This design was run with modified .lib files in place of the original ASAP7 PDK's. Gate delays, capacitances and power were changed (see the excerpt below), so these are not the results of the original ASAP7. The PDK's .lef, .gds and wire RC files are unchanged.

`src/rtl/rsa_pkg.sv`:
```
// Shared types and constants for the RSA key-generation prime search.
package rsa_pkg;

  localparam int unsigned DEFAULT_WIDTH = 32;

  // Sequencer states of the prime pair finder
  typedef enum logic [2:0] {
    IDLE  = 3'd0,
    LOAD  = 3'd1,
    ISSUE = 3'd2,
    WAIT  = 3'd3,
    EVAL  = 3'd4,
    DONE  = 3'd5,
    FAIL  = 3'd6
  } state_e;

  // fail_code encodings
  localparam logic [1:0] FC_NONE     = 2'd0;
  localparam logic [1:0] FC_ATTEMPTS = 2'd1;
  localparam logic [1:0] FC_TIMEOUT  = 2'd2;

endpackage

```
`src/rtl/candidate_gen.sv`:
```
// Combinational candidate stepper: next odd candidate with wrap-to-3, plus a
// skip flag for the current candidate (equal to p while searching for q, or,
// when the filter is enabled, a multiple of 3, 5 or 7 other than those primes).
// The filter_en input is tied high by the top when SMALL_PRIME_FILTER_EN is defined.
module candidate_gen
  import rsa_pkg::*;
#(
  parameter int unsigned WIDTH = DEFAULT_WIDTH
) (
  input  logic [WIDTH-1:0] cand,
  input  logic             p_found,
  input  logic [WIDTH-1:0] p_val,
  input  logic             filter_en,
  output logic [WIDTH-1:0] next_cand,
  output logic             skip
);

  logic [WIDTH:0] sum_ext;
  logic           small_div;
  logic           is_small_prime;

  assign sum_ext = {1'b0, cand} + (WIDTH + 1)'(2);

  // Step by two; an overflow or a wrapped value below 3 restarts at 3
  always_comb begin
    next_cand = sum_ext[WIDTH-1:0];
    if (sum_ext[WIDTH] || (sum_ext[WIDTH-1:0] < WIDTH'(3))) begin
      next_cand = WIDTH'(3);
    end
  end

  // Decide whether the current candidate is skipped instead of issued
  always_comb begin
    small_div      = ((cand % WIDTH'(3)) == '0) ||
                     ((cand % WIDTH'(5)) == '0) ||
                     ((cand % WIDTH'(7)) == '0);
    is_small_prime = (cand == WIDTH'(3)) || (cand == WIDTH'(5)) || (cand == WIDTH'(7));
    skip           = (p_found && (cand == p_val)) ||
                     (filter_en && small_div && !is_small_prime);
  end

endmodule

```
`src/rtl/prime_pair_finder.sv`:
```
// Prime pair finder: walks odd candidates from a seed, drives one primality
// tester, and latches the first two distinct primes as p and q.
// Optional build macro: SMALL_PRIME_FILTER_EN (skip multiples of 3, 5, 7
// without consulting the tester).
module prime_pair_finder
  import rsa_pkg::*;
#(
  parameter int unsigned WIDTH        = DEFAULT_WIDTH,
  parameter int unsigned MAX_ATTEMPTS = 256,
  parameter int unsigned TIMEOUT      = 4096
) (
  input  logic                                clock,
  input  logic                                reset,
  input  logic                                start,
  input  logic [WIDTH-1:0]                    seed,
  output logic [WIDTH-1:0]                    pt_number,
  output logic                                pt_start,
  input  logic                                pt_is_prime,
  input  logic                                pt_done,
  output logic [WIDTH-1:0]                    p_out,
  output logic [WIDTH-1:0]                    q_out,
  output logic                                valid,
  output logic                                busy,
  output logic                                fail,
  output logic [1:0]                          fail_code,
  output logic [$clog2(MAX_ATTEMPTS+1)-1:0]   tries
);

  localparam int unsigned TRIES_W = $clog2(MAX_ATTEMPTS + 1);
  localparam int unsigned WDOG_W  = $clog2(TIMEOUT + 1);
  localparam logic [TRIES_W-1:0] MAX_TRIES = TRIES_W'(MAX_ATTEMPTS);
  localparam logic [WDOG_W-1:0]  WDOG_LAST = WDOG_W'(TIMEOUT - 1);

`ifdef SMALL_PRIME_FILTER_EN
  localparam logic FILTER_EN = 1'b1;
`else
  localparam logic FILTER_EN = 1'b0;
`endif

  state_e               state_q,     state_d;
  logic [WIDTH-1:0]     seed_q,      seed_d;
  logic [WIDTH-1:0]     cand_q,      cand_d;
  logic [WIDTH-1:0]     p_q,         p_d;
  logic [WIDTH-1:0]     q_q,         q_d;
  logic                 p_found_q,   p_found_d;
  logic                 verdict_q,   verdict_d;
  logic [TRIES_W-1:0]   tries_q,     tries_d;
  logic [WDOG_W-1:0]    wdog_q,      wdog_d;
  logic                 pt_start_q,  pt_start_d;
  logic                 valid_q,     valid_d;
  logic                 fail_q,      fail_d;
  logic [1:0]           fail_code_q, fail_code_d;
  logic                 busy_q,      busy_d;
`ifdef SMALL_PRIME_FILTER_EN
  logic [WIDTH-1:0]     skip_cnt_q,  skip_cnt_d;
`endif

  logic [WIDTH-1:0]     seed_odd;
  logic [WIDTH-1:0]     init_cand;
  logic [WIDTH-1:0]     next_cand;
  logic                 skip;

  // Candidate stepping and skip decision
  candidate_gen #(
    .WIDTH (WIDTH)
  ) u_candidate_gen (
    .cand      (cand_q),
    .p_found   (p_found_q),
    .p_val     (p_q),
    .filter_en (FILTER_EN),
    .next_cand (next_cand),
    .skip      (skip)
  );

  // First candidate: force odd, and never start below 3
  always_comb begin
    seed_odd  = seed_q | WIDTH'(1);
    init_cand = (seed_odd < WIDTH'(3)) ? WIDTH'(3) : seed_odd;
  end

  // Next-state and next-output logic
  always_comb begin
    state_d     = state_q;
    seed_d      = seed_q;
    cand_d      = cand_q;
    p_d         = p_q;
    q_d         = q_q;
    p_found_d   = p_found_q;
    verdict_d   = verdict_q;
    tries_d     = tries_q;
    wdog_d      = wdog_q;
    pt_start_d  = 1'b0;
    valid_d     = valid_q;
    fail_d      = fail_q;
    fail_code_d = fail_code_q;
`ifdef SMALL_PRIME_FILTER_EN
    skip_cnt_d  = skip_cnt_q;
`endif

    case (state_q)
      IDLE, DONE, FAIL: begin
        if (start) begin
          seed_d      = seed;
          valid_d     = 1'b0;
          fail_d      = 1'b0;
          fail_code_d = FC_NONE;
          tries_d     = '0;
          p_d         = '0;
          q_d         = '0;
          p_found_d   = 1'b0;
          state_d     = LOAD;
        end
      end

      LOAD: begin
        cand_d  = init_cand;
`ifdef SMALL_PRIME_FILTER_EN
        skip_cnt_d = '0;
`endif
        state_d = ISSUE;
      end

      ISSUE: begin
        if (skip) begin
          // Skipped candidates take one cycle, no pulse, no try
          cand_d = next_cand;
`ifdef SMALL_PRIME_FILTER_EN
          if (skip_cnt_q == '1) begin
            fail_d      = 1'b1;
            fail_code_d = FC_ATTEMPTS;
            p_d         = '0;
            q_d         = '0;
            state_d     = FAIL;
          end else begin
            skip_cnt_d = skip_cnt_q + WIDTH'(1);
          end
`endif
        end else if (!pt_done) begin
          pt_start_d = 1'b1;
          if (tries_q != MAX_TRIES) begin
            tries_d = tries_q + TRIES_W'(1);
          end
          wdog_d  = '0;
`ifdef SMALL_PRIME_FILTER_EN
          skip_cnt_d = '0;
`endif
          state_d = WAIT;
        end
      end

      WAIT: begin
        // A verdict on the expiry cycle still wins over the timeout
        if (pt_done) begin
          verdict_d = pt_is_prime;
          state_d   = EVAL;
        end else if (wdog_q == WDOG_LAST) begin
          fail_d      = 1'b1;
          fail_code_d = FC_TIMEOUT;
          p_d         = '0;
          q_d         = '0;
          state_d     = FAIL;
        end else begin
          wdog_d = wdog_q + WDOG_W'(1);
        end
      end

      EVAL: begin
        if (verdict_q && p_found_q) begin
          q_d     = cand_q;
          valid_d = 1'b1;
          state_d = DONE;
        end else begin
          if (verdict_q) begin
            p_d       = cand_q;
            p_found_d = 1'b1;
          end
          cand_d = next_cand;
          if (tries_q == MAX_TRIES) begin
            fail_d      = 1'b1;
            fail_code_d = FC_ATTEMPTS;
            p_d         = '0;
            q_d         = '0;
            state_d     = FAIL;
          end else begin
            state_d = ISSUE;
          end
        end
      end

      default: begin
        state_d = IDLE;
      end
    endcase

    busy_d = !(state_d inside {IDLE, DONE, FAIL});
  end

  // State and output registers
  always_ff @(posedge clock or posedge reset) begin
    if (reset) begin
      state_q     <= IDLE;
      seed_q      <= '0;
      cand_q      <= '0;
      p_q         <= '0;
      q_q         <= '0;
      p_found_q   <= 1'b0;
      verdict_q   <= 1'b0;
      tries_q     <= '0;
      wdog_q      <= '0;
      pt_start_q  <= 1'b0;
      valid_q     <= 1'b0;
      fail_q      <= 1'b0;
      fail_code_q <= FC_NONE;
      busy_q      <= 1'b0;
`ifdef SMALL_PRIME_FILTER_EN
      skip_cnt_q  <= '0;
`endif
    end else begin
      state_q     <= state_d;
      seed_q      <= seed_d;
      cand_q      <= cand_d;
      p_q         <= p_d;
      q_q         <= q_d;
      p_found_q   <= p_found_d;
      verdict_q   <= verdict_d;
      tries_q     <= tries_d;
      wdog_q      <= wdog_d;
      pt_start_q  <= pt_start_d;
      valid_q     <= valid_d;
      fail_q      <= fail_d;
      fail_code_q <= fail_code_d;
      busy_q      <= busy_d;
`ifdef SMALL_PRIME_FILTER_EN
      skip_cnt_q  <= skip_cnt_d;
`endif
    end
  end

  assign pt_number = cand_q;
  assign pt_start  = pt_start_q;
  assign p_out     = p_q;
  assign q_out     = q_q;
  assign valid     = valid_q;
  assign busy      = busy_q;
  assign fail      = fail_q;
  assign fail_code = fail_code_q;
  assign tries     = tries_q;

endmodule

```
`config.mk`:
```
export PLATFORM = asap7
export DESIGN_NAME = prime_pair_finder
export DESIGN_NICKNAME = d
export VERILOG_FILES = /design/src/rtl/rsa_pkg.sv /design/src/rtl/candidate_gen.sv /design/src/rtl/prime_pair_finder.sv
export SDC_FILE = /design/constraint.sdc
export NUM_CORES = 1
export LEC_CHECK = 0
export ABC_AREA = 1
export BUFFER_PORTS_ARGS = -buffer_cell BUFx2_ASAP7_75t_R
export CAP_MARGIN = 20
export CORE_MARGIN = 1
export CORE_UTILIZATION = 43
export CORNER = WC
export DETAILED_ROUTE_END_ITERATION = 12
export SLEW_MARGIN = 20
export SYNTH_ARGS = -nofsm -noshare
export SYNTH_HDL_FRONTEND = slang
export SYNTH_SLANG_ARGS = --single-unit
export WC_NLDM_LIB_FILES = /design/modified/asap7sc7p5t_AO_RVT_SS_nldm_211120.lib /design/modified/asap7sc7p5t_INVBUF_RVT_SS_nldm_220122.lib /design/modified/asap7sc7p5t_OA_RVT_SS_nldm_211120.lib /design/modified/asap7sc7p5t_SIMPLE_RVT_SS_nldm_211120.lib /design/modified/asap7sc7p5t_SEQ_RVT_SS_nldm_220123.lib
```
`constraint.sdc`:
```
# times in ps, capacitances in fF
create_clock -name clock -period 1000 [get_ports clock]
set_clock_uncertainty 5 [all_clocks]
set_input_delay 50 -clock clock [delete_from_list [all_inputs] [get_ports clock]]
set_output_delay 50 -clock clock [all_outputs]
set_load 2 [all_outputs]
```
`asap7_excerpts/config.mk`:
```
# Excerpt of asap7/config.mk
# The design's config.mk overrides what is set with ?=.
export DONT_USE_CELLS          = *x1p*_ASAP7* *xp*_ASAP7*
export DONT_USE_CELLS          += SDF* ICG*
export IO_PLACER_H             ?= M4
export IO_PLACER_V             ?= M5
export MIN_ROUTING_LAYER       ?= M2
export MIN_CLK_ROUTING_LAYER   ?= M4
export MAX_ROUTING_LAYER       ?= M7
```
`asap7_excerpts/tech.lef`:
```
# Excerpt of asap7/lef/asap7_tech_1x_201209.lef
LAYER M1
  TYPE ROUTING ;
  DIRECTION VERTICAL ;
  PITCH 0.036 ;
  WIDTH 0.018 ;
END M1
LAYER M2
  TYPE ROUTING ;
  DIRECTION HORIZONTAL ;
  WIDTH 0.018 ;
  PITCH 0.045 0.036 ;
END M2
LAYER M3
  TYPE ROUTING ;
  DIRECTION VERTICAL ;
  PITCH 0.036 ;
  WIDTH 0.018 ;
END M3
LAYER M4
  TYPE ROUTING ;
  DIRECTION HORIZONTAL ;
  PITCH 0.048 ;
  WIDTH 0.024 ;
END M4
LAYER M5
  TYPE ROUTING ;
  DIRECTION VERTICAL ;
  PITCH 0.048 ;
  WIDTH 0.024 ;
END M5
LAYER M6
  TYPE ROUTING ;
  DIRECTION HORIZONTAL ;
  PITCH 0.064 ;
  WIDTH 0.032 ;
END M6
LAYER M7
  TYPE ROUTING ;
  DIRECTION VERTICAL ;
  PITCH 0.064 ;
  WIDTH 0.032 ;
  TYPE ROUTING ;
  DIRECTION VERTICAL ;
END M7
# Excerpt of asap7/lef/asap7sc7p5t_28_R_1x_220121a.lef
SITE asap7sc7p5t
  CLASS CORE ;
  SIZE 0.054 BY 0.270 ;
END asap7sc7p5t
```
`asap7_excerpts/setRC.tcl`:
```
# Excerpt of asap7/setRC.tcl
# kohm/um and fF/um, for estimates until the routed wires are extracted.
set_layer_rc -layer M2 -resistance 4.62311E-02 -capacitance 1.84542E-01
set_layer_rc -layer M3 -resistance 3.63251E-02 -capacitance 1.53955E-01
set_layer_rc -layer M4 -resistance 2.03083E-02 -capacitance 1.89434E-01
set_layer_rc -layer M5 -resistance 1.93005E-02 -capacitance 1.71593E-01
set_layer_rc -layer M6 -resistance 1.18619E-02 -capacitance 1.76146E-01
set_layer_rc -layer M7 -resistance 1.25311E-02 -capacitance 1.47030E-01
set_wire_rc -signal -resistance 3.23151E-02 -capacitance 1.73323E-01
set_wire_rc -clock -resistance 5.13971E-02 -capacitance 1.44549E-01
```
`asap7_excerpts/modified/cells.lib`:
```
/* modified .lib (not the original values) */
/* Excerpt of the modified library that the flow read. Cells: for some kinds of gate, the type with
   the most instances after synthesis of the first run. Some cells of the worst setup path after
   synthesis of the first run are included. Some of that path's arcs have their delay table, with
   only the index points near the path's slews and loads. Further tables are examples, with their
   first few index points only. Units and nominal conditions, the same in each file, are given once.
   Everything else is left out. */
/* /design/modified/asap7sc7p5t_AO_RVT_SS_nldm_211120.lib (modified) */
library (asap7sc7p5t_AO_RVT_SS_nldm_211120) {
  delay_model : table_lookup;
  capacitive_load_unit (1,ff);
  leakage_power_unit : "1pW";
  time_unit : "1ps";
  voltage_unit : "1V";
  nom_voltage : 0.63;
  lu_table_template (delay_template_7x7_x1) {
    variable_1 : input_net_transition;
    variable_2 : total_output_net_capacitance;
  }
  cell (AO21x1_ASAP7_75t_R) {
    area : 0.08748;
    leakage_power () {
      value : 813.741;
    }
    pin (Y) {
      direction : output;
      function : "(A1 * A2) + (B)";
      timing () {
        related_pin : "A1";
        timing_sense : positive_unate;
        timing_type : combinational;
        cell_rise (delay_template_7x7_x1) {
          index_1 ("5, 10");
          index_2 ("0.72, 1.44, 2.88");
          values ( \
            "27.7194, 33.6178, 44.4852", \
            "29.1378, 35.0398, 45.9056" \
          );
        }
      }
    }
    pin (A1) {
      direction : input;
      capacitance : 0.442475;
    }
    pin (A2) {
      direction : input;
      capacitance : 0.454297;
    }
    pin (B) {
      direction : input;
      capacitance : 0.455061;
    }
  }
}
/* /design/modified/asap7sc7p5t_INVBUF_RVT_SS_nldm_220122.lib (modified) */
library (asap7sc7p5t_INVBUF_RVT_SS_nldm_211120) {
  lu_table_template (delay_template_7x7_x1) {
    variable_1 : input_net_transition;
    variable_2 : total_output_net_capacitance;
  }
  cell (BUFx2_ASAP7_75t_R) {
    area : 0.0729;
    leakage_power () {
      value : 1527.58;
    }
    pin (Y) {
      direction : output;
      function : "A";
      timing () {
        related_pin : "A";
        timing_sense : positive_unate;
        timing_type : combinational;
        cell_fall (delay_template_7x7_x1) {
          index_1 ("10, 20, 40, 80");
          index_2 ("2.88, 5.76");
          values ( \
            "34.3141, 42.3041", \
            "37.9831, 45.9623", \
            "45.092, 53.0394", \
            "56.6115, 64.8648" \
          );
        }
      }
    }
    pin (A) {
      direction : input;
      capacitance : 0.501435;
    }
  }
  cell (INVx1_ASAP7_75t_R) {
    area : 0.04374;
    leakage_power () {
      value : 417.223;
    }
    pin (Y) {
      direction : output;
      function : "!A";
      timing () {
        related_pin : "A";
        timing_sense : negative_unate;
        timing_type : combinational;
        cell_rise (delay_template_7x7_x1) {
          index_1 ("5, 10");
          index_2 ("0.72, 1.44");
          values ( \
            "10.9296, 16.0856", \
            "12.8761, 18.0676" \
          );
        }
      }
    }
    pin (A) {
      direction : input;
      capacitance : 0.474588;
    }
  }
}
/* /design/modified/asap7sc7p5t_OA_RVT_SS_nldm_211120.lib (modified) */
library (asap7sc7p5t_OA_RVT_SS_nldm_211120) {
  lu_table_template (delay_template_7x7_x1) {
    variable_1 : input_net_transition;
    variable_2 : total_output_net_capacitance;
  }
  power_lut_template (power_template_7x7_x1) {
    variable_1 : input_transition_time;
    variable_2 : total_output_net_capacitance;
  }
  cell (OAI21x1_ASAP7_75t_R) {
    area : 0.11664;
    leakage_power () {
      value : 1451;
    }
    pin (Y) {
      direction : output;
      function : "(!A1 * !A2) + (!B)";
      timing () {
        related_pin : "A1";
        timing_sense : negative_unate;
        timing_type : combinational;
        cell_rise (delay_template_7x7_x1) {
          index_1 ("5, 10");
          index_2 ("0.72, 1.44, 2.88");
          values ( \
            "12.9964, 17.0179, 24.9375", \
            "14.2097, 18.2121, 26.1886" \
          );
        }
      }
      internal_power () {
        related_pin : "B";
        when : "(!A1 * A2)";
        rise_power (power_template_7x7_x1) {
          index_1 ("5, 10, 20");
          index_2 ("0.72, 1.44, 2.88");
          values ( \
            "0.179616, 0.181863, 0.183835", \
            "0.176423, 0.178666, 0.181845", \
            "0.172118, 0.175139, 0.177258" \
          );
        }
      }
    }
    pin (A1) {
      direction : input;
      capacitance : 0.935698;
    }
    pin (A2) {
      direction : input;
      capacitance : 0.795674;
    }
    pin (B) {
      direction : input;
      capacitance : 1.06248;
    }
  }
}
/* /design/modified/asap7sc7p5t_SIMPLE_RVT_SS_nldm_211120.lib (modified) */
library (asap7sc7p5t_SIMPLE_RVT_SS_nldm_211120) {
  lu_table_template (delay_template_7x7_x1) {
    variable_1 : input_net_transition;
    variable_2 : total_output_net_capacitance;
  }
  power_lut_template (power_template_7x7_x1) {
    variable_1 : input_transition_time;
    variable_2 : total_output_net_capacitance;
  }
  cell (AND2x2_ASAP7_75t_R) {
    area : 0.08748;
    leakage_power () {
      value : 1919.69;
    }
    pin (Y) {
      direction : output;
      function : "(A * B)";
      timing () {
        related_pin : "A";
        timing_sense : positive_unate;
        timing_type : combinational;
        cell_rise (delay_template_7x7_x1) {
          index_1 ("5, 10");
          index_2 ("1.44, 2.88, 5.76");
          values ( \
            "30.5981, 36.7334, 47.5394", \
            "32.14, 38.2723, 49.0859" \
          );
        }
      }
    }
    pin (A) {
      direction : input;
      capacitance : 0.317722;
    }
    pin (B) {
      direction : input;
      capacitance : 0.348175;
    }
  }
  cell (NAND2x1_ASAP7_75t_R) {
    area : 0.08748;
    leakage_power () {
      value : 673.134;
    }
    pin (Y) {
      direction : output;
      function : "(!A) + (!B)";
      internal_power () {
        related_pin : "B";
        rise_power (power_template_7x7_x1) {
          index_1 ("5, 10, 20");
          index_2 ("0.72, 1.44, 2.88");
          values ( \
            "0.103739, 0.106984, 0.109344", \
            "0.0994783, 0.103541, 0.106355", \
            "0.0961698, 0.0983614, 0.102464" \
          );
        }
      }
    }
    pin (A) {
      direction : input;
      capacitance : 0.702923;
    }
    pin (B) {
      direction : input;
      capacitance : 0.702577;
    }
  }
  cell (NAND2x2_ASAP7_75t_R) {
    area : 0.1458;
    pin (Y) {
      direction : output;
      function : "(!A) + (!B)";
      timing () {
        related_pin : "B";
        timing_sense : negative_unate;
        timing_type : combinational;
        cell_rise (delay_template_7x7_x1) {
          index_1 ("10, 20, 40");
          index_2 ("1.44, 2.88, 5.76");
          values ( \
            "10.9593, 14.7747, 21.9963", \
            "13.6339, 17.3219, 24.7137", \
            "17.917, 22.7747, 30.4033" \
          );
        }
      }
    }
    pin (A) {
      direction : input;
      capacitance : 1.36133;
    }
    pin (B) {
      direction : input;
      capacitance : 1.45232;
    }
  }
  cell (NAND3x2_ASAP7_75t_R) {
    area : 0.2916;
    pin (Y) {
      direction : output;
      function : "(!A) + (!B) + (!C)";
      timing () {
        related_pin : "B";
        timing_sense : negative_unate;
        timing_type : combinational;
        cell_fall (delay_template_7x7_x1) {
          index_1 ("20, 40, 80");
          index_2 ("2.88, 5.76, 11.52");
          values ( \
            "15.1394, 19.9917, 29.5852", \
            "18.4537, 23.9062, 33.6768", \
            "23.0087, 29.8136, 41.117" \
          );
        }
      }
    }
    pin (A) {
      direction : input;
      capacitance : 1.8751;
    }
    pin (B) {
      direction : input;
      capacitance : 1.83105;
    }
    pin (C) {
      direction : input;
      capacitance : 1.67677;
    }
  }
  cell (NOR2x1_ASAP7_75t_R) {
    area : 0.08748;
    leakage_power () {
      value : 852.094;
    }
    pin (Y) {
      direction : output;
      function : "(!A * !B)";
      timing () {
        related_pin : "A";
        timing_sense : negative_unate;
        timing_type : combinational;
        cell_rise (delay_template_7x7_x1) {
          index_1 ("5, 10");
          index_2 ("0.72, 1.44");
          values ( \
            "13.9447, 18.5948", \
            "15.5768, 20.2614" \
          );
        }
      }
    }
    pin (A) {
      direction : input;
      capacitance : 0.874391;
    }
    pin (B) {
      direction : input;
      capacitance : 0.888758;
    }
  }
  cell (OR2x2_ASAP7_75t_R) {
    area : 0.08748;
    leakage_power () {
      value : 1893.61;
    }
    pin (Y) {
      direction : output;
      function : "(A) + (B)";
      timing () {
        related_pin : "A";
        timing_sense : positive_unate;
        timing_type : combinational;
        cell_fall (delay_template_7x7_x1) {
          index_1 ("20, 40, 80");
          index_2 ("1.44, 2.88");
          values ( \
            "26.0118, 29.4685", \
            "29.227, 32.6617", \
            "34.3886, 38.0116" \
          );
        }
      }
    }
    pin (A) {
      direction : input;
      capacitance : 0.439922;
    }
    pin (B) {
      direction : input;
      capacitance : 0.452744;
    }
  }
  cell (OR3x1_ASAP7_75t_R) {
    area : 0.08748;
    pin (Y) {
      direction : output;
      function : "(A) + (B) + (C)";
      timing () {
        related_pin : "A";
        timing_sense : positive_unate;
        timing_type : combinational;
        cell_fall (delay_template_7x7_x1) {
          index_1 ("5, 10, 20, 40");
          index_2 ("0.72, 1.44, 2.88, 5.76, 11.52");
          values ( \
            "26.5836, 30.2179, 36.1814, 46.4134, 65.2949", \
            "27.0684, 30.7158, 36.678, 46.9009, 65.7971", \
            "28.5296, 32.1761, 38.1295, 48.3671, 67.2547", \
            "32.1885, 35.8123, 41.7692, 52.0045, 70.9058" \
          );
        }
      }
    }
    pin (A) {
      direction : input;
      capacitance : 0.510736;
    }
    pin (B) {
      direction : input;
      capacitance : 0.47514;
    }
    pin (C) {
      direction : input;
      capacitance : 0.475624;
    }
  }
  cell (TIEHIx1_ASAP7_75t_R) {
    area : 0.04374;
    leakage_power () {
      value : 0.959242;
    }
    pin (H) {
      direction : output;
      function : "1";
    }
  }
  cell (XOR2x2_ASAP7_75t_R) {
    area : 0.16038;
    leakage_power () {
      value : 3291.53;
    }
    pin (Y) {
      direction : output;
      function : "(A * !B) + (!A * B)";
      timing () {
        related_pin : "A";
        timing_sense : positive_unate;
        timing_type : combinational;
        when : "!B";
        cell_rise (delay_template_7x7_x1) {
          index_1 ("5, 10, 20");
          index_2 ("1.44, 2.88, 5.76");
          values ( \
            "22.0297, 26.1015, 33.1173", \
            "23.0011, 27.0642, 34.075", \
            "24.6744, 28.7374, 35.7369" \
          );
        }
      }
    }
    pin (A) {
      direction : input;
      capacitance : 0.8642;
    }
    pin (B) {
      direction : input;
      capacitance : 0.919179;
    }
  }
}
/* /design/modified/asap7sc7p5t_SEQ_RVT_SS_nldm_220123.lib (modified) */
library (asap7sc7p5t_SEQ_RVT_SS_nldm_220123) {
  lu_table_template (delay_template_7x7) {
    variable_1 : input_net_transition;
    variable_2 : total_output_net_capacitance;
  }
  power_lut_template (passive_power_template_7x1) {
    variable_1 : input_transition_time;
  }
  cell (DFFASRHQNx1_ASAP7_75t_R) {
    area : 0.37908;
    leakage_power () {
      value : 3844.21;
    }
    pin (QN) {
      direction : output;
      function : "IQN";
      timing () {
        related_pin : "CLK";
        timing_sense : non_unate;
        timing_type : rising_edge;
        cell_fall (delay_template_7x7) {
          index_1 ("5, 10");
          index_2 ("2.88, 5.76");
          values ( \
            "98.6993, 118.222", \
            "100.462, 119.972" \
          );
        }
      }
    }
    pin (CLK) {
      direction : input;
      capacitance : 0.394924;
      internal_power () {
        when : "(!D * !RESETN * !SETN * !QN)";
        rise_power (passive_power_template_7x1) {
          index_1 ("5, 10");
          values ( \
            "0.144342, 0.143273" \
          );
        }
      }
    }
    pin (D) {
      direction : input;
      capacitance : 0.480308;
    }
    pin (RESETN) {
      direction : input;
      capacitance : 0.640663;
    }
    pin (SETN) {
      direction : input;
      capacitance : 0.934033;
    }
    ff (IQN,IQNN) {
      clear : "!SETN";
      clocked_on : "CLK";
      next_state : "!D";
      preset : "!RESETN";
    }
  }
}
```
# results with the modified .lib
# [Cells and area after synthesis of the first run, for the excerpt's cell types]
[synth_cells_by_type] cell_type="NAND2x1" count=234 total_area_um2=20.470
[synth_cells_by_type] cell_type="INVx1" count=172 total_area_um2=7.523
[synth_cells_by_type] cell_type="DFFASRHQNx1" count=160 total_area_um2=60.653
[synth_cells_by_type] cell_type="OAI21x1" count=104 total_area_um2=12.131
[synth_cells_by_type] cell_type="NOR2x1" count=94 total_area_um2=8.223
[synth_cells_by_type] cell_type="BUFx2" count=63 total_area_um2=4.593
[synth_cells_by_type] cell_type="OR2x2" count=50 total_area_um2=4.374
[synth_cells_by_type] cell_type="XOR2x2" count=43 total_area_um2=6.896
[synth_cells_by_type] cell_type="AO21x1" count=40 total_area_um2=3.499
[synth_cells_by_type] cell_type="OR3x1" count=36 total_area_um2=3.149
[synth_cells_by_type] cell_type="NAND2x2" count=30 total_area_um2=4.374
[synth_cells_by_type] cell_type="AND2x2" count=4 total_area_um2=0.350
[synth_cells_by_type] cell_type="NAND3x2" count=1 total_area_um2=0.292
[synth_cells_by_type] cell_type="TIEHIx1" count=1 total_area_um2=0.044
[synth_cells_by_type] cell_type="types not in the excerpt (16)" count=156 total_area_um2=18.604
[synth_cells_by_type] cell_type="all cells" count=1188 total_area_um2=155.175

# [Cell delays on the worst setup path before layout of the first run]
# No wires, ideal clock.
[synth_launch] path_type="flip-flop to flip-flop" launch_clk_at_ps=0.0
[synth_path_arcs] cell_type="DFFASRHQNx1" arc="CLK->QN" edge_in_out="rise->fall" in_slew_ps=0.0 load_cap_fF=3.04 arc_delay_ps=98.0
[synth_path_arcs] cell_type="OR2x2" arc="A->Y" edge_in_out="fall->fall" in_slew_ps=58.5 load_cap_fF=1.30 arc_delay_ps=31.3
[synth_path_arcs] cell_type="OR3x1" arc="A->Y" edge_in_out="fall->fall" in_slew_ps=11.9 load_cap_fF=1.30 arc_delay_ps=30.3
[synth_path_arcs] cell_type="OR3x1" arc="A->Y" edge_in_out="fall->fall" in_slew_ps=16.8 load_cap_fF=2.09 arc_delay_ps=34.4
[synth_path_arcs] cell_type="OR3x1" arc="A->Y" edge_in_out="fall->fall" in_slew_ps=21.8 load_cap_fF=0.58 arc_delay_ps=28.2
[synth_path_arcs] cell_type="BUFx3" arc="A->Y" edge_in_out="fall->fall" in_slew_ps=12.2 load_cap_fF=4.62 arc_delay_ps=34.4
[synth_path_arcs] cell_type="OR3x1" arc="A->Y" edge_in_out="fall->fall" in_slew_ps=23.0 load_cap_fF=3.42 arc_delay_ps=40.6
[synth_path_arcs] cell_type="NAND2x2" arc="B->Y" edge_in_out="fall->rise" in_slew_ps=29.6 load_cap_fF=4.07 arc_delay_ps=23.0
[synth_path_arcs] cell_type="NAND3x2" arc="B->Y" edge_in_out="rise->fall" in_slew_ps=33.0 load_cap_fF=5.14 arc_delay_ps=21.4
[synth_path_arcs] cell_type="BUFx2" arc="A->Y" edge_in_out="fall->fall" in_slew_ps=26.0 load_cap_fF=4.52 arc_delay_ps=44.7
[synth_path_arcs] cell_type="OR2x2" arc="B->Y" edge_in_out="fall->fall" in_slew_ps=30.0 load_cap_fF=1.45 arc_delay_ps=27.7
[synth_path_arcs] cell_type="NAND2x2" arc="B->Y" edge_in_out="fall->rise" in_slew_ps=11.7 load_cap_fF=0.48 arc_delay_ps=8.9
[synth_path_end] t_arrival_ps=422.8 t_required_ps=963.0 setup_slack_ps=540.2

# results with the modified .lib
==> results of run 1 <==
## cell type report
type | count | area, um2
fill | 2027 | 173
clock buffer | 25 | 5.29
timing repair buffer | 259 | 19.1
inverter | 178 | 7.95
tap | 140 | 4.08
sequential | 160 | 60.7
clock inverter | 7 | 0.816
multi-input combinational | 775 | 80.9
tie | 160 | 7.00
## placed cells by master (no fill, tap or decap), types with 2 or more instances in the layout
| cell | instances |
|---|---|
| AO21x1 | 40 |
| NAND2x1 | 234 |
| AND3x1 | 4 |
| BUFx2 | 252 |
| NAND3x1 | 29 |
| XNOR2x2 | 9 |
| OR3x1 | 36 |
| DFFASRHQNx1 | 160 |
| OR4x1 | 17 |
| BUFx8 | 2 |
| BUFx5 | 2 |
| OA21x2 | 54 |
| TIEHIx1 | 160 |
| BUFx10 | 16 |
| NOR2x1 | 94 |
| OAI22x1 | 11 |
| BUFx3 | 4 |
| NAND2x2 | 30 |
| BUFx12f | 6 |
| INVx4 | 5 |
| INVx2 | 6 |
| AND2x2 | 4 |
| OAI21x1 | 104 |
| XOR2x2 | 43 |
| INVx1 | 171 |
| OR5x1 | 3 |
| OR2x2 | 50 |
| AOI21x1 | 8 |
## critical path: cells and delay by family (launching register included)
kind	cells	cell delay (ps)
flops	1	98
compound gates	1	38
simple gates	7	276
buf+inv	5	205
## per-stage QoR
step	utilization, %	total power [mW]	instance area [um2]
after floorplan	-	0.569	162
after global placement	48.0	0.633	172
after detailed placement	48.0	0.635	172
after CTS	51.7	0.782	185
after global routing	51.8	0.820	186
final	51.8	0.780	186
## state kept, by name, summed over array words and instances (netlist names), 2 cells and up
register,count
q_out,32
state_q,3
p_out,32
fail_code,2
tries,9
wdog_q,13
seed_q,31
pt_number,32
## routing by layer
metal	vias up	wire length [um]
M1	4235	-
M7	-	0
M6	0	0
M3	486	1550
M2	6241	1530
M5	0	84
M4	95	256
## cells by family after synthesis
| logic type | after synthesis | synth area share [%] |
|---|---|---|
| AOI/OAI and AO/OA | 220 | 15.5 |
| buffers and inverters | 252 | 8.78 |
| DFF | 160 | 39.1 |
| and+or+nand+nor | 503 | 31.2 |
| xor gates and xnor gates | 52 | 5.37 |
| other | 1 | 0.0282 |
## power by group
part	switching, mW	internal, mW
clock network	0.0574	0.0701
registers	0.0662	0.127
logic	0.286	0.172
total	0.410	0.369
## final timing paths
| kind | slack [ps] | depth (start not counted) | start | to |
|---|---|---|---|---|
| hold / removal | 14 | 4 | reset | seed_q[21] |
| setup / recovery | 323 | 13 | state_q[2] | p_out[23] |
| max in group asynchronous | 750 | 5 | reset | p_out[5] |
| hold reg to reg | 71 | 1 | wdog_q[12] | wdog_q[12] |
| min in group clock | 22 | 5 | start | tries[7] |
| setup reg to reg | 323 | 13 | state_q[2] | p_out[23] |
==> out/summary.txt, run 1 <==
Worst rel slew slack - 22.8%
Unique masters post-synth - 30
Synth Area per Inst - 0.131 um2
Synth area leader - DFFASRHQNx1
Vias in the first global route - 9736
Drt drc - 0
Maxcap violations - 0
TritonCTS Buffers - 17
Top cell type's share of synthesized area - 39.1%
Leakage - 1490 nW
Slowest-stage cell, CP - BUFx2
Critical Path Source Type - register
Placed Instances - 1568
Die Span Y - 21.0 um
I/O pins - 148
Slew Limit Fails - 0
CP arrival - 770 ps
Worst EP required - 1093 ps
PortBufs - 146
Mapped Cells - 1188
# nets final - 1588
Grt M2 use - 24.9%
Run status - complete, no violations
Hold Slack - 14.4 ps
Via count - 11100
PwrDens - 4200 mW/mm2
HPWL after DPL - 2560 um
CTS tree - built
DRT iter0 DRCs - 175
WL final - 3420 um
Top-count cell post-synth - NAND2x1
Worst skew pair latency - 129 ps
Setup Crit Path Kind - register to register
Sinks on Clock Net - 160
Share of layout cells above drive strength 1 - 31.4%
Hold Vio Cnt, Final - 0
Grt ovf - 0
Register area share after synthesis - 39.1%
Routability cong. - 0.581
H-tree depth - 4
Most Crowded Layer GR - M2
Reg clk slew, reported paths - 25 ps
Post-Layout Cell Count - 1704
# rows - 70
Final period util - 67.7%
Synth-to-layout area growth - 19.7%
Chip width - 21.0 um
Starting Density - 43.3%
Detail Route Antenna Nets - 0
Worst-path maximum fanout - 41
Synth async-reset ratio - 100%
CTS Root Cell - BUFx4
Yosys warning count - 1
RSZ-0062 raised after global routing - false
Synthesized cell area - 155 um2
Diode count - 0
Fin worst setup slack - 323 ps
Crit path largest cell delay - 119 ps
Worst Tran Pin Value - 247 ps
Routed WL per cell - 2.01 um
Bufs on Longest Clock Path - 2
Die footprint - 441 um2
Final min period - 677 ps
Post_cts resized - 0
Setup_tns - 0 ps
Setup Viol. Count Final - 0
Synth Flop Type - DFFASRHQNx1
Top post-synthesis cells by area - DFFASRHQNx1 (39%), NAND2x1 (13%), OAI21x1 (7.8%)
Vias per inst - 6.49
Total Routing Usage GR - 9.48%
Largest net degree at the start of global routing - 73
CP dominant cell by count - INVx2
First-pass GRT wire length - 5240 um
VDD IR max - 1.97 mV
Critical path endpoint category - register
GRT M4 Usage - 2.57%
First drt pass iteration count - 3
Core ar. - 358 um2
Min-delay worst type - primary input to async pin
Synth cell count leaders - NAND2x1 (234), INVx1 (172), DFFASRHQNx1 (160)
Pre-CTS WS - 339 ps
CTS Hold Bufs - 98
Grt M3 use - 17.3%
Flop and latch count out of synthesis - 160
Fmax - 1480 MHz
Post-CTS Repair Setup Buffers - 0
Crit-path cells - INVx2 -> OR3x1 -> INVx1 -> AO21x2 -> INVx2 -> OR2x2 -> AND2x2 -> NAND2x1 -> INVx2 -> NAND3x2 -> BUFx2 -> NAND2x1 -> NAND2x2
Note: power is estimated with default switching activity, not from simulation.
==> inputs of run 2 (changes only) <==
ABC_AREA = 0   (was 1)
PLACE_DENSITY = 0.67   (was not set)
clock period = 550 ps   (was 1000 ps; I/O delays follow)
# results with the modified .lib
==> run 2 against run 1 <==
Compared with the run above:
- via count shrank 5.2%
- wire length decreased by 5.4%
- fmax increased by 25%
- area after synthesis decreased by 15%
- clock power increased by 77%
- final area fell by 8.5%
- non-clock buffer count rose by 104
- highest routed layer unchanged
==> out/summary.txt, run 2 <==
Run status - complete, no violations
Via count - 10500 (-5.2%)
Share of layout cells above drive strength 1 - 40.8% (+9.4 points)
Slew Limit Fails - 0 (unchanged)
# rows - 64 (-8.6%)
Core ar. - 301 um2 (-16%)
VDD IR max - 3.34 mV (+70%)
Critical Path Source Type - register
Mapped Cells - 899 (-24%)
Setup Viol. Count Final - 0 (unchanged)
Synth async-reset ratio - 100% (unchanged)
Setup Crit Path Kind - register to register
Worst EP required - 638 ps (-455 ps)
Synth-to-layout area growth - 28.8%
Grt ovf - 0 (unchanged)
# fillers - 1604 (-21%)
TritonCTS Buffers - 17 (unchanged)
Worst-path maximum fanout - 33 (-20%)
Synth cell count leaders - DFFASRHQNx1 (160), INVx1 (129), OAI22x1 (67)
First-pass GRT wire length - 4930 um (-6.0%)
Commonest non-fill, non-tap cell in the layout - BUFx2
Worst rel slew slack - 60.4% (+38 points)
Synthesized cell area - 132 um2 (-15%)
Worst skew pair latency - 129 ps (about the same)
Leakage - 1480 nW (-1.3%)
Die Span Y - 19.5 um (-7.0%)
CTS Root Cell - BUFx4
Commonest cells after routing, fill and taps aside - BUFx2 (342), DFFASRHQNx1 (160), TIEHIx1 (160)
Reg clk slew, reported paths - 25 ps (about the same)
Register area share after synthesis - 46.0% (+6.9 points)
WL final - 3230 um (-5.4%)
RSZ-0062 raised after global routing - true
PortBufs - 146 (unchanged)
Vias in the first global route - 9118 (-6.3%)
Placed instance area - 153 um2 (-11%)
Sinks on Clock Net - 160 (unchanged)
Drt drc - 0 (unchanged)
Unique masters post-synth - 42 (+40%)
Synth Area per Inst - 0.147 um2 (+12%)
Placed Instances - 1332 (-15%)
Largest net degree at the start of global routing - 80 (+9.6%)
Top-count cell post-synth - DFFASRHQNx1
Hold Vio Cnt, Final - 0 (unchanged)
Fmax - 1850 MHz (+25%)
PnR Total Power - 1.24 mW (+60%)
Final period util - 98.3% (+31 points)
Setup_tns - 0 ps (unchanged)
Starting Density - 43.8% (+0.46 points)
HPWL after DPL - 2380 um (-7.1%)
Multi-input gate area - 57.8 um2 (-29%)
Routed WL per cell - 2.15 um (+7.4%)
Post-Layout Cell Count - 1502 (-12%)
Bufs on Longest Clock Path - 2 (unchanged)
Top post-synthesis cells by area - DFFASRHQNx1 (46%), OAI22x1 (7.4%), OA21x2 (5.1%)
PwrDens - 7320 mW/mm2 (+74%)
CP arrival - 629 ps (-141 ps)
Flop and latch count out of synthesis - 160 (unchanged)
Reg area - 60.7 um2 (unchanged)
Yosys warning count - 1 (unchanged)
Maxcap violations - 0 (unchanged)
Synth area leader - DFFASRHQNx1
Detail Route Antenna Nets - 0 (unchanged)
# nets final - 1398 (-12%)
Routability cong. - 0.579 (-0.40%)
Final min period - 541 ps (-136 ps)
Die footprint - 381 um2 (-14%)
R2R cell count - 9 (-4)
I/O pins - 148 (unchanged)
Chip width - 19.5 um (-7.0%)
Diode count - 0 (unchanged)
Critical path endpoint category - register
Worst Tran Pin Value - 127 ps (-120 ps)
Finished layout cell area - 170 um2 (-8.5%)
Vias per inst - 6.98 (+7.6%)
First drt pass iteration count - 4 (+1)
H-tree depth - 4 (unchanged)
DRT iter0 DRCs - 229 (+31%)
CTS tree - built
Min-delay worst type - primary input to register
Hold Slack - 2.96 ps (-11.4 ps)
Total Routing Usage GR - 10.2% (+0.72 points)
Synth Flop Type - DFFASRHQNx1
Min-Delay Path Depth - 6
Top cell type's share of synthesized area - 46.0% (+6.9 points)
## run 2: kinds of logic after synthesis
group | after synthesis | synth area share, %
compound gates | 263 | 23.5
xor+xnor | 37 | 4.55
fa+ha+maj | 1 | 0.0995
buf+inv | 218 | 10.2
flops | 160 | 46.0
other cells | 1 | 0.0332
simple gates | 219 | 15.6
## run 2: final cells by class
type / count / share of cell area (%)
inverters: 139 / 3.72
flip-flops and latches: 160 / 35.7
multi-input cells: 520 / 34.0
repair buffers: 363 / 16.5
tie cells: 160 / 4.12
well taps: 128 / 2.20
clock buffers: 23 / 2.74
clock inverters: 9 / 1.07
## run 2: final timing paths
kind                         startpoint       endpoint  slack (ps)
setup / recovery           pt_number[9]  pt_number[26]           9
hold / removal                  pt_done       pt_start           3
setup reg to reg           pt_number[9]  pt_number[26]           9
hold reg to reg               q_out[28]      q_out[28]          69
max in group asynchronous         reset      seed_q[9]         402
min in group asynchronous         reset      q_out[19]          12
## run 2: timing repair
item | 4_1_cts | 5_1_grt
resized for setup | 0 | 6
hold buffers | 122 | 11
setup buffers | 0 | 3
hold endpoints to repair | 122 | 46
setup endpoints to repair | 0 | 19
## run 2: power by group
part | switching [mW] | internal [mW] | leakage, nW | total, mW
Combinational | 0.411 | 0.294 | 1050 | 0.706
Sequential | 0.0826 | 0.231 | 334 | 0.314
Clock | 0.108 | 0.118 | 87.8 | 0.226
Total | 0.601 | 0.642 | 1480 | 1.24
## run 2: metrics by stage
| step | util (%) | setup slack (ps) |
|---|---|---|
| floorplan | - | 18.4 |
| global placement | 50.7 | 14.0 |
| detailed placement | 50.7 | 7.96 |
| CTS | 55.8 | 1.42 |
| global route | 56.4 | -0.884 |
| finish | 56.4 | 9.34 |
## run 2: critical path, stage by stage (launching register included)
cell	delay, ps
DFFASRHQNx1	94
XNOR2x2	34
AND4x1	55
AND5x2	60
AND4x1	60
AND2x2	43
AOI21x1	21
BUFx10	55
AO21x1	47
AOI22x1	24
## run 2: routing by layer
| layer | vias to the layer above | wire, um | GRT usage, % |
|---|---|---|---|
| M5 | 0 | 66 | 2.19 |
| M3 | 711 | 1550 | 19.5 |
| M6 | 0 | 0 | 0 |
| M4 | 78 | 334 | 2.56 |
| M1 | 3803 | - | - |
| M2 | 5892 | 1280 | 25.9 |
| M7 | - | 0 | 0 |
==> inputs of run 3 (changes only) <==
CTS_BUF_LIST = BUFx16f_ASAP7_75t_R   (was not set)
CTS_CLUSTER_DIAMETER = 10   (was not set)
clock period = 480 ps   (was 550 ps; I/O delays follow)
# results with the modified .lib
==> run 3 against run 2 <==
Compared with the run above:
- the flow now finishes with violations (negative hold slack, negative setup slack)
- non-clock buffer count up 68
- core utilization up 2.8 points
- sequential share of layout area down 1.7 points
- first-iteration DRC count down 8.3%
- fmax up 5.3%
- critical path type unchanged
- critical path depth unchanged
- via count up 3.0%
- final area up 4.9%
- largest cell class unchanged
==> out/summary.txt, run 3 (same netlist as run 2, synthesis figures left out) <==
Worst Setup SP - pt_number[9]
Critical Path Source Type - register
Worst rel slew slack - 41.1% (-19 points)
Worst-path maximum fanout - 18 (-45%)
Worst EP required - 524 ps (-115 ps)
Post-Layout Cell Count - 1572 (+4.7%)
Placed instance area - 161 um2 (+5.2%)
GRT M4 Usage - 2.49% (-0.071 points)
Vias per inst - 6.87 (-1.5%)
R2R cell count - 9 (unchanged)
M2 Routed Length - 1260 um (-1.6%)
Vias in the first global route - 9666 (+6.0%)
Placed Instances - 1434 (+7.7%)
PnR Total Power - 1.56 mW (+25%)
WL final - 3430 um (+6.1%)
Drt drc - 0 (unchanged)
Hold Slack - -3.70 ps (-6.66 ps)
Leakage - 1640 nW (+11%)
Grt M3 use - 21.8% (+2.3 points)
HPWL after DPL - 2580 um (+8.6%)
Finished layout cell area - 178 um2 (+4.9%)
Slew Limit Fails - 0 (unchanged)
Maxcap violations - 0 (unchanged)
Share of layout cells above drive strength 1 - 44.0% (+3.3 points)
Grt ovf - 0 (unchanged)
CP arrival - 557 ps (-72 ps)
Grt M2 use - 25.4% (-0.45 points)
Setup Viol. Count Final - 78 (+78)
Total Routing Usage GR - 10.7% (+0.53 points)
Starting Density - 43.8% (unchanged)
Final period util - 107% (+8.7 points)
Via count - 10800 (+3.0%)
H-tree depth - 4 (unchanged)
Run status - finished with violations
Die footprint - 381 um2 (unchanged)
Crit path capture - pt_number[26]
# nets final - 1468 (+5.0%)
I/O pins - 148 (unchanged)
M3 wire len - 1730 um (+11%)
Commonest non-fill, non-tap cell in the layout - BUFx2
PwrDens - 8730 mW/mm2 (+19%)
TritonCTS Buffers - 17 (unchanged)
M4 wire len - 347 um (+3.9%)
Fmax - 1950 MHz (+5.3%)
DRT iter0 DRCs - 210 (-8.3%)
Detail Route Antenna Nets - 0 (unchanged)
Largest net degree at the start of global routing - 65 (-19%)
RSZ-0062 raised after global routing - true
Reg clk slew, reported paths - 20 ps (-5 ps)
Core ar. - 301 um2 (unchanged)
Most Crowded Layer GR - M2
VDD IR max - 4.02 mV (+20%)
Fin worst setup slack - -33.6 ps (-43.0 ps)
Chip width - 19.5 um (unchanged)
PortBufs - 146 (unchanged)
CTS tree - built
Synth-to-layout area growth - 35.2%
Commonest cells after routing, fill and taps aside - BUFx2 (378), DFFASRHQNx1 (160), TIEHIx1 (160)
Critical path endpoint category - register
# rows - 64 (unchanged)
Sinks on Clock Net - 160 (unchanged)
CTS Root Cell - BUFx16f
R2R Path End - pt_number[26]
First drt pass iteration count - 4 (unchanged)
Bufs on Longest Clock Path - 2 (unchanged)
FF-to-FF setup slack - -34 ps (-43 ps)
Die Span Y - 19.5 um (unchanged)
Routed WL per cell - 2.18 um (+1.4%)
First-pass GRT wire length - 5180 um (+5.1%)
Failing checks - negative hold slack, negative setup slack
Setup Crit Path Kind - register to register
Min-delay worst type - primary input to async pin
Final min period - 514 ps (-27.0 ps)
Hold Vio Cnt, Final - 1 (+1)
Worst Tran Pin Value - 189 ps (+61.9 ps)
Diode count - 0 (unchanged)
R2R Path Start - pt_number[9]
Routability cong. - 0.577 (-0.19%)
Worst skew pair latency - 87 ps (-41 ps)
## run 3: changes by cell type in the layout (fill, tap and decap cells not counted), sizes merged
cell | previous run | this run
AND2 | 20 | 21
CKINVDC | 4 | 8
INV | 144 | 145
OAI21 | 18 | 19
BUF | 386 | 449
## run 3: worst max-delay path: stages (launching register included)
cell,delay (ps)
DFFASRHQNx1,91
XNOR2x2,33
AND4x1,55
AND5x2,58
AND4x1,57
AND2x2,40
AOI21x1,25
BUFx6f,44
AO21x1,45
AOI22x1,24
## run 3: how the worst min path moves through the flow
stage                        start    endpoint  depth (start not counted)
after CTS                    reset  seed_q[25]                          3
after detailed placement  seed[13]  seed_q[13]                          2
after floorplan           seed[31]  seed_q[31]                          1
final                        reset  seed_q[25]                          3
after global placement    seed[20]  seed_q[20]                          2
after global routing         reset  seed_q[25]                          3
## run 3: report_power, final
| group | leakage [nW] | switching [mW] | internal, mW |
|---|---|---|---|
| Sequential | 334 | 0.0846 | 0.265 |
| Clock | 118 | 0.140 | 0.176 |
| Combinational | 1190 | 0.508 | 0.381 |
## run 3: layout make-up
cell class | count | area [um2]
inverters | 139 | 6.36
tie cells | 160 | 7.00
well taps | 128 | 3.73
multi-input cells | 522 | 58.2
clock buffers | 18 | 5.77
flip-flops and latches | 160 | 60.7
repair buffers | 431 | 33.5
fillers | 1610 | 123
clock inverters | 14 | 3.15
## run 3: metal layers
layer  share of wire, %  up-vias
M1                    -     3946
M2                   37     6013
M3                   50      744
M4                   10      100
M5                  2.8        0
M6                    0        0
M7                    0        -
## run 3: repair_timing
| action | CTS | global route |
|---|---|---|
| pin swaps | 12 | 19 |
| setup endpoints to repair | 67 | 97 |
| hold buffers | 67 | 0 |
| endpoints found under the hold margin | 92 | 0 |
| gates cloned | 2 | 4 |
| gates resized for setup | 20 | 20 |
| setup buffers | 16 | 17 |
## run 3: metrics by stage
step	TNS (ps)	util, %	worst slack [ps]	hold WS [ps]
finish	-1385	59.2	-33.6	-3.70
global route	-2465	59.2	-47.9	0.00773
CTS	-906	58.5	-33.2	1.98
detailed placement	-1088	53.3	-43.1	55.1
global placement	-985	53.3	-38.2	55.1
floorplan	-1571	-	-35.8	29.8
